### src/rtl/id_ex_stage_pkg.sv
// Shared definitions for the ID/EX pipeline register: control-vector layout,
// ALUOp encodings and register-number width.
package id_ex_stage_pkg;
    localparam int CTRL_W = 10;
    localparam int REG_W  = 5;

    // ctrl = {RegWrite, MemtoReg, MemRead, MemWrite, Branch, ALUSrc, ALUOp[2:0], RegDst}
    localparam int CTRL_REGWRITE = 9;
    localparam int CTRL_MEMTOREG = 8;
    localparam int CTRL_MEMREAD  = 7;
    localparam int CTRL_MEMWRITE = 6;
    localparam int CTRL_BRANCH   = 5;
    localparam int CTRL_ALUSRC   = 4;
    localparam int CTRL_ALUOP_HI = 3;
    localparam int CTRL_ALUOP_LO = 1;
    localparam int CTRL_REGDST   = 0;

    localparam logic [2:0] ALUOP_ADD   = 3'd0;
    localparam logic [2:0] ALUOP_SUB   = 3'd1;
    localparam logic [2:0] ALUOP_RTYPE = 3'd2;
    localparam logic [2:0] ALUOP_AND   = 3'd3;
    localparam logic [2:0] ALUOP_OR    = 3'd4;
    localparam logic [2:0] ALUOP_SLT   = 3'd5;

    function automatic logic [2:0] alu_op(input logic [CTRL_W-1:0] ctrl);
        return ctrl[CTRL_ALUOP_HI:CTRL_ALUOP_LO];
    endfunction
endpackage

### src/rtl/id_ex_stage_load_use_detect.sv
// Combinational load-use hazard check: a load in EX whose destination is
// read by the instruction currently in ID.
module load_use_detect
    import id_ex_stage_pkg::*;
(
    input  logic [REG_W-1:0] ex_rt,
    input  logic             ex_mem_read,
    input  logic             ex_valid,
    input  logic [REG_W-1:0] id_rs,
    input  logic [REG_W-1:0] id_rt,
    output logic             hazard
);
    // $0 is hardwired, so a load targeting it never creates a dependence
    assign hazard = ex_valid & ex_mem_read & (ex_rt != '0) &
                    ((ex_rt == id_rs) | (ex_rt == id_rt));
endmodule

### src/rtl/id_ex_stage.sv
// ID/EX pipeline register with load-use stall generation, bubble insertion
// on stall/flush, and a saturating stall-cycle counter.
module id_ex_stage
    import id_ex_stage_pkg::*;
#(
    parameter int DATA_W = 32,
    parameter int CNT_W  = 16
) (
    input  logic              clk_i,
    input  logic              rst_i,
    input  logic              flush_i,
    input  logic [CTRL_W-1:0] ctrl_i,
    input  logic [DATA_W-1:0] rs_data_i,
    input  logic [DATA_W-1:0] rt_data_i,
    input  logic [DATA_W-1:0] imm_i,
    input  logic [DATA_W-1:0] pc4_i,
    input  logic [REG_W-1:0]  rs_i,
    input  logic [REG_W-1:0]  rt_i,
    input  logic [REG_W-1:0]  rd_i,
    output logic [CTRL_W-1:0] ctrl_o,
    output logic [DATA_W-1:0] rs_data_o,
    output logic [DATA_W-1:0] rt_data_o,
    output logic [DATA_W-1:0] imm_o,
    output logic [DATA_W-1:0] pc4_o,
    output logic [REG_W-1:0]  rs_o,
    output logic [REG_W-1:0]  rt_o,
    output logic [REG_W-1:0]  rd_o,
    output logic              valid_o,
    output logic              stall_o,
    output logic [CNT_W-1:0]  stall_cnt_o
);
    logic hazard;

    load_use_detect u_load_use_detect (
        .ex_rt       (rt_o),
        .ex_mem_read (ctrl_o[CTRL_MEMREAD]),
        .ex_valid    (valid_o),
        .id_rs       (rs_i),
        .id_rt       (rt_i),
        .hazard      (hazard)
    );

    // A flushed ID instruction is discarded anyway, so it never waits
    assign stall_o = hazard & ~flush_i;

    always_ff @(posedge clk_i) begin
        if (rst_i) begin
            ctrl_o      <= '0;
            rs_data_o   <= '0;
            rt_data_o   <= '0;
            imm_o       <= '0;
            pc4_o       <= '0;
            rs_o        <= '0;
            rt_o        <= '0;
            rd_o        <= '0;
            valid_o     <= 1'b0;
            stall_cnt_o <= '0;
        end else begin
            if (flush_i || stall_o) begin
                // Zero register numbers keep forwarding from matching a bubble
                ctrl_o    <= '0;
                rs_data_o <= '0;
                rt_data_o <= '0;
                imm_o     <= '0;
                pc4_o     <= '0;
                rs_o      <= '0;
                rt_o      <= '0;
                rd_o      <= '0;
                valid_o   <= 1'b0;
            end else begin
                ctrl_o    <= ctrl_i;
                rs_data_o <= rs_data_i;
                rt_data_o <= rt_data_i;
                imm_o     <= imm_i;
                pc4_o     <= pc4_i;
                rs_o      <= rs_i;
                rt_o      <= rt_i;
                rd_o      <= rd_i;
                valid_o   <= 1'b1;
            end
            if (stall_o && (stall_cnt_o != '1))
                stall_cnt_o <= stall_cnt_o + CNT_W'(1);
        end
    end
endmodule

### config.mk
export PLATFORM = asap7
export DESIGN_NAME = id_ex_stage
export DESIGN_NICKNAME = d
export VERILOG_FILES = /design/src/rtl/id_ex_stage_pkg.sv /design/src/rtl/id_ex_stage_load_use_detect.sv /design/src/rtl/id_ex_stage.sv
export SDC_FILE = /design/constraint.sdc
export NUM_CORES = 1
export LEC_CHECK = 0
export BUFFER_PORTS_ARGS = -buffer_cell BUFx3_ASAP7_75t_R
export CORE_ASPECT_RATIO = 0.9
export CORE_UTILIZATION = 47
export CORNER = TC
export DETAILED_ROUTE_END_ITERATION = 10
export PLACE_DENSITY = 0.81
export SYNTH_ARGS = -nofsm -noshare
export SYNTH_HDL_FRONTEND = slang
export SYNTH_SLANG_ARGS = --single-unit
### constraint.sdc
# times in ps, capacitances in fF
create_clock -name clk_i -period 310 [get_ports clk_i]
set_input_delay 0 -clock clk_i [delete_from_list [all_inputs] [get_ports clk_i]]
set_output_delay 0 -clock clk_i [all_outputs]
set_load 10 [all_outputs]
* After elaboration in Yosys (flattened, before gate mapping)
Cells that the tools add are included.
** Storage, ports and cells
- Bits of input ports :: 156
- Memory bits (read-only) :: 0
- Logic and storage cells :: 25
- RAM bits :: 0
- Memories kept :: 0
- Output and inout bits :: 171
- Bits in latches :: 0
- Register bits after elaboration :: 170
** Operators by class
- Div/mod/pow operators :: 0
- Bitwise operators :: 6
- Mux-type cells :: 1
- Multiply operators :: 0
- Reduce and logical (&&, ||, !) cells :: 4
- Shifts and indexed selects :: 0
- Equal/unequal tests :: 3
- $lt $le $gt $ge :: 0
- $add $sub $neg :: 1
** Operators with widths (number)
- $add 16x1->16 const B :: 1
- $ne 16x16->1 const B :: 1
- $eq 5x5->1 :: 2
- $reduce_bool 5->1 :: 1
- $and 1x1->1 :: 4
- $reduce_or 2->1 :: 1
- $logic_and 1x1->1 :: 1
- $logic_or 1x1->1 :: 1
- $mux 1 :: 1
- $not 1->1 :: 1
- $or 1x1->1 :: 1

* Longest topological paths before layout
Gate-level depths: netlist of run 1.
- Depth after elaboration :: 6
- Mapped depth :: 8
- Depth with buffers taken out :: 6

* Modules after synthesis
A second synthesis of run 1 with hierarchy kept.
** Unflattened totals
- Cell total of the unflattened synthesis :: 587
- Area total of the unflattened synthesis :: 80.088 um2
** By module, submodules not included
- id_ex_stage :: instances 1, cells each 572, sequential area each 49.572 um2, area each 77.711 um2
- load_use_detect :: instances 1, cells each 15, sequential area each 0.000 um2, area each 2.377 um2

* Worst setup path before layout of run 1
Ideal clock, no wire load.
- Path type :: reg2reg
- From :: register rt_o[4]
- To :: register stall_cnt_o[12]
- Setup slack :: 9.7 ps
- Required time :: 289.7 ps
- Buffers on the path :: 2
- Setup time :: 20.3 ps
- Clock period less this slack :: 300.3 ps
- Cell stages (with the launch flop) :: 9
- Data arrival time :: 280.0 ps
- Cell sequence :: DFFHQNx1 -> XNOR2x2 -> OR5x1 -> AO21x1 -> BUFx6f -> INVx4 -> BUFx12f -> AO31x2 -> AND3x1
** Between the ends
- Longest elaborated chain between the ends :: 5
- Elaborated cells on any way between the ends :: 8
- Classes of those cells :: eq/ne: 2; bitwise: 4; reduce/logical: 2
** RTL lines
- start: declaration :: RTL line id_ex_stage.sv:26 : output logic [REG_W-1:0] rt_o,
- start signal: assignment :: RTL line id_ex_stage.sv:77 : rt_o <= rt_i;
- $eq 5x5->1 / $reduce_bool 5->1 (equally long branches) :: RTL line id_ex_stage_load_use_detect.sv:15, id_ex_stage_load_use_detect.sv:14
- $or 1x1->1 / $and 1x1->1 (equally long branches) :: RTL line id_ex_stage_load_use_detect.sv:15, id_ex_stage_load_use_detect.sv:14
- $and 1x1->1 * :: RTL line id_ex_stage_load_use_detect.sv:14 : assign hazard = ex_valid & ex_mem_read & (ex_rt != '0) &
- $and 1x1->1 * :: RTL line id_ex_stage.sv:44 : assign stall_o = hazard & ~flush_i;
- net stall_o :: RTL line id_ex_stage.sv:29 : output logic stall_o,
- $logic_and 1x1->1 * :: RTL line id_ex_stage.sv:81 : if (stall_o && (stall_cnt_o != '1))
- end signal: assignment :: RTL line id_ex_stage.sv:82 : stall_cnt_o <= stall_cnt_o + CNT_W'(1);
- end: declaration :: RTL line id_ex_stage.sv:30 : output logic [CNT_W-1:0] stall_cnt_o
Mark *: on every way through the listed nets, which the timed path passes. The rest lies on a longest branch.
A chain may end at the register's enable or synchronous reset.

* Worst setup path after layout of run 1
- From :: register rt_o[4]
- To :: output stall_o
** Between the ends
- Longest elaborated chain between the ends :: 4
- Elaborated cells on any way between the ends :: 7
- Classes of those cells :: eq/ne: 2; bitwise: 4; reduce/logical: 1
** RTL lines (RTL line)
- $eq 5x5->1 / $reduce_bool 5->1 (equally long branches) :: id_ex_stage_load_use_detect.sv:15, id_ex_stage_load_use_detect.sv:14
- $or 1x1->1 / $and 1x1->1 (equally long branches) :: id_ex_stage_load_use_detect.sv:15, id_ex_stage_load_use_detect.sv:14
- $and 1x1->1 * :: id_ex_stage_load_use_detect.sv:14
- $and 1x1->1 * :: id_ex_stage.sv:44
- end: declaration :: id_ex_stage.sv:29
Mark *: on every way between the ends. The rest lies on a longest branch, timed or not.

==> flow_summary.ini, run 1 <==
[detailed_routing]
route.detailed.drc = 0
wl_per_cell_um = 2.18
via_per_inst = 5.79
ant_nets = 0
num_vias = 8869
first_iter_violations = 184
first_pass_iters = 4
wl_um = 3340

[sta]
hold_slack_ps = -33.2
finalMaxSlewViolations = 0
setup_tns_ps = -180
fin_ws_ps = -7.31
rsz0062_at_grt = yes
tightestPinTransition_ps = 73.7
relSlewSlack_pct = 77.0
fin_skew_ps = 5.97
setup_viol = 87
fmax_ghz = 3.15
period_needed_ps = 317
hold_viol_final = 103
period_share_pct = 102

[clock_tree]
cts_buffers = 17
clkTransAtPathRegs_ps = 19
cts_tree = built
root_buffer = BUFx4
clkSinkCount = 170
h-tree-depth = 4
cts_buffer_depth = 2
clock_latency_ps = 85

[die]
core_um2 = 174
die-height_um = 14.6
num_rows = 46
die_w_um = 16.1
die_area_um2 = 235
boundaryPins = 327
initial_core_util_pct = 48.1

[setup_path]
end_kind = output pin
start_kind = flop
cp.required_ps = 310
cp_max_fo = 3
path_class = reg2out
arrival_ps = 317

[cells_and_area]
diodes = 0
fin_nets = 1583
fin_area_um2 = 155
area_growth_pct = 85.9
fillers = 499
post-route-util_pct = 89.4
drive_gt1_share_pct = 72.2

[place]
dpl.hpwl_um = 1540
dpl_cell_area_um2 = 115
portBuffers = 326
preCtsSetupSlack_ps = -0.442
gp_congestion = 0.573

[yosys]
syn_nets = 764
ys_types = 29
netlist_area_um2 = 83.5
syn_inst = 608
yosys_warnings = 1
seq_area_frac_synth_pct = 59.3
avgSynthCellArea_um2 = 0.137
ys_seq_elements = 170

[power_and_ir_drop]
ir_worst_vdd_mv = 5.63
power_density_nw_per_um2 = 10200
leakage_nw = 161

[run_status]
status = finished with violations
failed_checks = negative hold slack, negative setup slack

[global_route]
grt_pass1_vias = 7497
grt_pass1_wl_um = 3630
grt_max_degree = 23
overflow = 0
grt.total_usage_pct = 12.4

[worst_hold_path]
hold_path_class = in2reg

[job]
maxCapViolations = 0
power by group:
part	internal (mW)	total [mW]	switching, mW
Clock	0.302	0.559	0.256
Sequential	0.671	0.681	0.00952
Combinational	0.177	0.346	0.169
Total	1.15	1.59	0.435
routing by layer:
| metal | part of all wire [%] | routed length (um) | global-route usage [%] |
|---|---|---|---|
| M2 | 28 | 922 | 20.6 |
| M3 | 53 | 1760 | 26.2 |
| M4 | 11 | 379 | 8.12 |
| M5 | 8.2 | 274 | 6.13 |
| M6 | 0.030 | 1 | 0 |
| M7 | 0 | 0 | 0 |
area by class of cell:
cell class	count	area, um^2	area share (%)
inverters	176	7.74	4.99
clock buffers	25	4.49	2.89
repair buffers	824	66.3	42.7
flip-flops and latches	170	49.6	31.9
clock inverters	7	0.656	0.423
well taps	92	2.68	1.73
multi-input cells	238	23.8	15.3
logic make-up after synthesis:
family                 after synthesis  synth area share, %
flip-flops                         170                 59.3
AND/OR/NAND/NOR                    206                 23.0
AO/OA/AOI/OAI                       22                 3.56
buffers and inverters              200                 12.2
XOR/XNOR                            10                 1.92
registers in the layout (all words and copies together) (netlist names), 10 cells and up:
name         count
imm_o           32
rt_data_o       32
stall_cnt_o     16
pc4_o           32
rs_data_o       32
ctrl_o          10
path summary, 6_finish.rpt:
kind | slack, ps | start | end | cells past startpoint
max | -7 | rt_o[4] | stall_o | 5
min | -33 | imm_i[11] | imm_o[11] | 4
max reg2reg | -4 | rt_o[4] | pc4_o[29] | 7
min reg2reg | 78 | stall_cnt_o[15] | stall_cnt_o[15] | 2
critical path, stage by stage, from the launching register on:
cell and delay, ps:
DFFHQNx1 67, XNOR2x2 42, OR5x1 50, AO21x2 35, INVx4 13, BUFx12f 21
synthesized netlist by cell type:
library cell | instances | area share (%)
OR5x1 | 6 | 0.84
OA211x2 | 2 | 0.28
OR3x2 | 1 | 0.12
OR4x1 | 3 | 0.37
INVx4 | 1 | 0.10
BUFx12f | 1 | 0.31
AOI21x1 | 1 | 0.14
XNOR2x2 | 10 | 1.9
INVx1 | 175 | 9.2
NAND2x1 | 1 | 0.10
AND5x1 | 6 | 0.84
DFFHQNx1 | 170 | 59
OA31x2 | 2 | 0.52
AO31x2 | 4 | 1.1
AOI211x1 | 1 | 0.21
AND2x2 | 144 | 15
BUFx4f | 5 | 0.70
AND4x1 | 2 | 0.24
BUFx6f | 4 | 0.70
OA21x2 | 2 | 0.24
BUFx2 | 13 | 1.1
AND3x1 | 8 | 0.84
OR2x2 | 5 | 0.52
NOR3x1 | 2 | 0.38
AO21x1 | 10 | 1.0
NOR2x1 | 11 | 1.2
AND2x4 | 10 | 1.7
BUFx3 | 1 | 0.10
OR3x1 | 7 | 0.73
what timing repair did:
item,4_1_cts,5_1_grt
hold endpoints to repair,169,169
endpoints found under the setup margin,45,50
gates resized for setup,3,7
gates cloned,0,1
pin swaps,1,9
setup buffers,2,1
hold buffers,213,257
through the flow:
stage	cells	total power, mW
floorplan	608	0.840
CTS	1273	1.51
detailed placement	1026	0.931
global route	1532	1.61
global placement	1026	0.929
finish	1532	1.59
cells in the final DEF (no fill, tap or decap), types with 4 or more instances in the layout:
| cell | netlist | final |
|---|---|---|
| DFFHQNx1 | 170 | 170 |
| INVx1 | 175 | 175 |
| NOR2x1 | 11 | 11 |
| AND2x2 | 144 | 144 |
| AO21x1 | 10 | 9 |
| BUFx2 | 13 | 473 |
| XNOR2x2 | 10 | 10 |
| BUFx6f | 4 | 8 |
| BUFx3 | 1 | 342 |
| AO31x2 | 4 | 4 |
| OR3x1 | 7 | 6 |
| AND2x4 | 10 | 10 |
| BUFx4f | 5 | 4 |
| OR5x1 | 6 | 6 |
| AND5x1 | 6 | 6 |
| OR2x2 | 5 | 5 |
| AND3x1 | 8 | 8 |
| BUFx10 | 0 | 17 |
(Power assumes the default switching activity.)
==> inputs of run 2 (changes only) <==
Settings changed: CORE_MARGIN set to 2.5, CORE_UTILIZATION 47 to 43, PLACE_DENSITY 0.81 to 0.78.
Clock period 310 ps to 270 ps, I/O delays scaled along.
==> run 2 against run 1 <==
Net effect:
- the flow still finishes with violations (negative hold slack, negative setup slack)
- clock skew rose by 1.2 ps
- combinational power rose by 21%
- critical path type unchanged
- sequential share of layout area fell by 1.3 points
- cell count rose by 2.2%
- sequential power rose by 15%
- power rose by 21%
- setup slack got worse by 48 ps
==> flow_summary.ini, run 2 (synthesized netlist as in run 1, its figures left out) <==
[setup_path]
cp.required_ps = 270
path_class = reg2out
crit-reg2reg-launch = rt_o[1]
arrival_ps = 325
end_kind = output pin
start_kind = flop
regToRegSetupSlack_ps = -55
r2r-end = stall_cnt_o[10]
r2r_cells = 8
critPathMaxStageDelay_ps = 69
crit_chain = XNOR2x2 -> OR5x1 -> AO21x1 -> BUFx6f -> INVx8 -> BUFx12f
critical_path_buf_inv_count = 3
crit_family = flip-flops
cp_max_fo = 4
slowest_stage = DFFHQNx1

[clock_tree]
clkSinkCount = 170
root_buffer = BUFx4
h-tree-depth = 4
clkTransAtPathRegs_ps = 23
clock_latency_ps = 86
cts_buffer_depth = 2
cts_buffers = 17
cts_tree = built

[global_route]
grt.total_usage_pct = 10.5
overflow = 0
grt_max_degree = 21
grt_pass1_wl_um = 4520
grt_pass1_vias = 7535

[cells_and_area]
fin_nets = 1612
post-route-util_pct = 85.4
fin_area_um2 = 162
drive_gt1_share_pct = 72.6
diodes = 0
mostFrequentLayoutCells = BUFx2, BUFx3, INVx1
fillers = 555
area_growth_pct = 93.9
instances_no_fill = 1565
layout_commonest_cell = BUFx2

[die]
die_w_um = 19.7
num_rows = 48
core_um2 = 190
initial_core_util_pct = 44.0
die_area_um2 = 359
die-height_um = 18.2
boundaryPins = 327

[place]
dp_cells = 1046
gp_congestion = 0.557
preCtsSetupSlack_ps = -25.2
portBuffers = 326
dpl_cell_area_um2 = 120
dpl.hpwl_um = 2140

[sta]
hold_slack_ps = -35.2
setup_tns_ps = -7677
period_needed_ps = 325
relSlewSlack_pct = 73.6
setup_viol = 171
period_share_pct = 120
fmax_ghz = 3.08
hold_viol_final = 98
fin_skew_ps = 7.14
finalMaxSlewViolations = 0
rsz0062_at_grt = yes
tightestPinTransition_ps = 84.5
fin_ws_ps = -54.8

[power_and_ir_drop]
p_total_mw = 1.91
ir_worst_vdd_mv = 7.22
power_density_nw_per_um2 = 11800
leakage_nw = 172

[detailed_routing]
wl_m4_um = 740
via_per_inst = 6.06
first_iter_violations = 197
ant_nets = 0
route.detailed.drc = 0
highest_layer = M6
wl_m2_um = 1210
wl_um = 4250
wl_per_cell_um = 2.72
num_vias = 9481
m3WireLength_um = 1970
first_pass_iters = 4

[worst_hold_path]
hold_path_class = in2reg
hold_end = rt_data_o[0]
hold_path_depth = 4
holdCritStartpoint = rt_data_i[0]

[run_status]
failed_checks = negative hold slack, negative setup slack
status = finished with violations

[job]
maxCapViolations = 0
run 2: cell count changes in the layout (fill, tap and decap cells not counted), sizes merged:
cell,previous run,this run
BUF,849,875
CKINVDC,0,3
run 2: metal layers:
metal	up-vias	track usage, %
M5	6	4.27
M6	0	0
M7	-	0
M1	3426	-
M4	235	8.45
M2	4864	18.7
M3	950	20.1
run 2: worst reg2reg max path: cells and delay by family, from the launching register on:
family / cells / stage delay (ps)
AND/OR/NAND/NOR: 2 / 80
buffers and inverters: 3 / 63
flip-flops: 1 / 69
AO/OA/AOI/OAI: 2 / 63
XOR/XNOR: 1 / 42
run 2: how the worst max path moves through the flow:
| stage | startpoint | to | slack (ps) | depth (start not counted) |
|---|---|---|---|---|
| after floorplan | rt_o[1] | stall_cnt_o[12] | -26 | 8 |
| after global placement | rt_o[4] | stall_cnt_o[1] | -22 | 7 |
| after detailed placement | rt_o[1] | stall_cnt_o[5] | -25 | 7 |
| after CTS | rt_o[1] | stall_o | -49 | 6 |
| after global routing | rt_o[1] | stall_o | -63 | 6 |
| final | rt_o[1] | stall_o | -55 | 6 |
run 2: layout make-up:
type	count	area, um^2	area share [%]
repair buffers	853	68.7	42.4
flip-flops and latches	170	49.6	30.6
multi-input cells	238	26.9	16.6
inverters	176	7.80	4.81
clock buffers	22	4.59	2.83
well taps	96	2.80	1.73
clock inverters	10	1.68	1.03
run 2: where the power goes:
group / leakage (nW) / internal [mW] / switching [mW] / total (mW)
registers: 38.0 / 0.769 / 0.0122 / 0.781
clock network: 8.26 / 0.377 / 0.335 / 0.712
logic: 126 / 0.212 / 0.207 / 0.420
total: 172 / 1.36 / 0.554 / 1.91
run 2: what timing repair did:
action                                  4_1_cts  5_1_grt
cloned                                        1        0
endpoints found under the setup margin      169      171
hold endpoints to repair                    169      169
pin swaps                                     8        1
resized for setup                            12        0
setup buffers                                 5        0
hold buffers                                218      263
==> inputs of run 3 (changes only) <==
Settings changed: REMOVE_ABC_BUFFERS set to 1.
==> run 3 against run 2 <==
Net effect:
- the run still ends with negative hold slack, negative setup slack unresolved
- hold slack barely moved
- clock skew barely moved
- cell count rose by 1.0%
- global-route usage fell by 0.70 points
- critical path depth rose by 1
- register-to-register slack got worse by 5 ps
- utilization rose by 4.6 points
- power rose by 4.1%
- flip-flop and latch count did not move
- clock power rose by 6.2%
- setup slack got worse by 9.3 ps
- routed wire length rose by 4.8%
- critical path type unchanged
- critical endpoint unchanged
- largest cell class unchanged
- largest power group unchanged
==> flow_summary.ini, run 3 (synthesized netlist as in run 1, its figures left out) <==
[global_route]
grt_pass1_wl_um = 4220
grt_max_degree = 44
grt_pass1_vias = 7247
grt.total_usage_pct = 9.75
overflow = 0

[detailed_routing]
route.detailed.drc = 0
num_vias = 9452
via_per_inst = 5.98
first_iter_violations = 103
wl_um = 4460
ant_nets = 0
wl_per_cell_um = 2.82
first_pass_iters = 4

[cells_and_area]
area_growth_pct = 104
drive_gt1_share_pct = 73.1
mostFrequentLayoutCells = BUFx2, BUFx3, INVx1
fin_nets = 1628
layout_commonest_cell = BUFx2
instances_no_fill = 1581
fin_area_um2 = 171
diodes = 0

[place]
dp_cells = 1030
dpl_cell_area_um2 = 115
portBuffers = 326
dpl.hpwl_um = 2040
gp_congestion = 0.527

[setup_path]
arrival_ps = 334
regToRegSetupSlack_ps = -60
critPathMaxStageDelay_ps = 66
crit_chain = XNOR2x2 -> OR5x1 -> AO21x1 -> BUFx6f -> INVx8 -> BUFx6f -> BUFx12f
slowest_stage = DFFHQNx1
r2r-end = stall_cnt_o[4]
start_kind = flop
cp.required_ps = 270
end_kind = output pin
cp_max_fo = 4
crit_family = flip-flops
critical_path_buf_inv_count = 4
crit_top_cell = BUFx6f
r2r_cells = 10
path_class = reg2out
crit-reg2reg-launch = rt_o[1]

[clock_tree]
h-tree-depth = 4
root_buffer = BUFx4
clock_latency_ps = 87
cts_buffers = 17
clkSinkCount = 170
cts_buffer_depth = 2
cts_tree = built
clkTransAtPathRegs_ps = 21

[sta]
setup_tns_ps = -6479
hold_slack_ps = -35.2
period_needed_ps = 334
period_share_pct = 124
fin_ws_ps = -64.1
hold_viol_final = 98
finalMaxSlewViolations = 0
tightestPinTransition_ps = 69.0
rsz0062_at_grt = yes
relSlewSlack_pct = 78.4
fin_skew_ps = 7.15
setup_viol = 171
fmax_ghz = 2.99

[die]
core_um2 = 190
die_w_um = 19.7
initial_core_util_pct = 44.0
num_rows = 48
boundaryPins = 327
die_area_um2 = 359
die-height_um = 18.2

[worst_hold_path]
hold_path_class = in2reg
holdCritStartpoint = imm_i[13]
hold_path_depth = 4
hold_end = imm_o[13]

[run_status]
status = finished with violations
failed_checks = negative hold slack, negative setup slack

[power_and_ir_drop]
power_density_nw_per_um2 = 11700
ir_worst_vdd_mv = 5.85
leakage_nw = 190

[job]
maxCapViolations = 0
==> run 3: worst reg2reg max path, delay by kind of cell, from the launching register on <==
| family | cells | stage delay [ps] |
|---|---|---|
| buf+inv | 5 | 86 |
| xor+xnor | 1 | 40 |
| flops | 1 | 66 |
| simple gates | 2 | 73 |
| compound gates | 2 | 49 |
==> run 3: metrics by stage <==
| stage | total power, mW | setup slack (ps) | utilization [%] |
|---|---|---|---|
| after floorplan | 0.967 | -367 | - |
| after CTS | 1.84 | -64.7 | 72.7 |
| after global routing | 2.01 | -73.8 | 90.0 |
| after global placement | 1.07 | -25.4 | 60.6 |
| final | 1.99 | -64.1 | 90.0 |
| after detailed placement | 1.07 | -30.5 | 60.6 |
==> run 3: timing repair <==
item	4_1_cts	5_1_grt
resized for setup	10	188
hold buffers	214	264
pin swaps	7	13
setup buffers	4	17
endpoints found under the setup margin	170	171
hold endpoints to repair	169	169
gates cloned	0	21
==> run 3: worst max-delay path by stage <==
stage | from | endpoint | slack, ps | cells after the start
after floorplan | rt_o[2] | ctrl_o[0] | -367 | 5
after global placement | rt_o[4] | stall_cnt_o[1] | -25 | 7
after detailed placement | rt_o[2] | stall_cnt_o[3] | -30 | 7
after CTS | rt_o[1] | stall_o | -65 | 7
after global routing | rt_o[1] | stall_o | -74 | 7
final | rt_o[1] | stall_o | -64 | 7
==> run 3: power breakdown <==
part / internal [mW] / total (mW) / switching, mW
registers: 0.769 / 0.782 / 0.0122
clock network: 0.426 / 0.756 / 0.330
logic: 0.236 / 0.453 / 0.217
==> run 3: area by class of cell <==
type                    instances  area [um^2]
multi-input cells             239         29.9
flip-flops and latches        170         49.6
fillers                       479         19.0
repair buffers                868         74.0
clock inverters                 9         1.41
clock buffers                  23         5.16
inverters                     176         7.80
well taps                      96         2.80
==> run 3: layer usage <==
metal  GRT usage [%]  share of wire, %  routed length (um)  vias to the layer above
M7                 0                 0                   0                        -
M6                 0                 0                   0                        0
M5              5.56               9.7                 432                        0
M4              9.05                17                 767                      250
M3              17.9                47                2100                      945
M2              16.1                26                1160                     4797
M1                 -                 -                   -                     3460
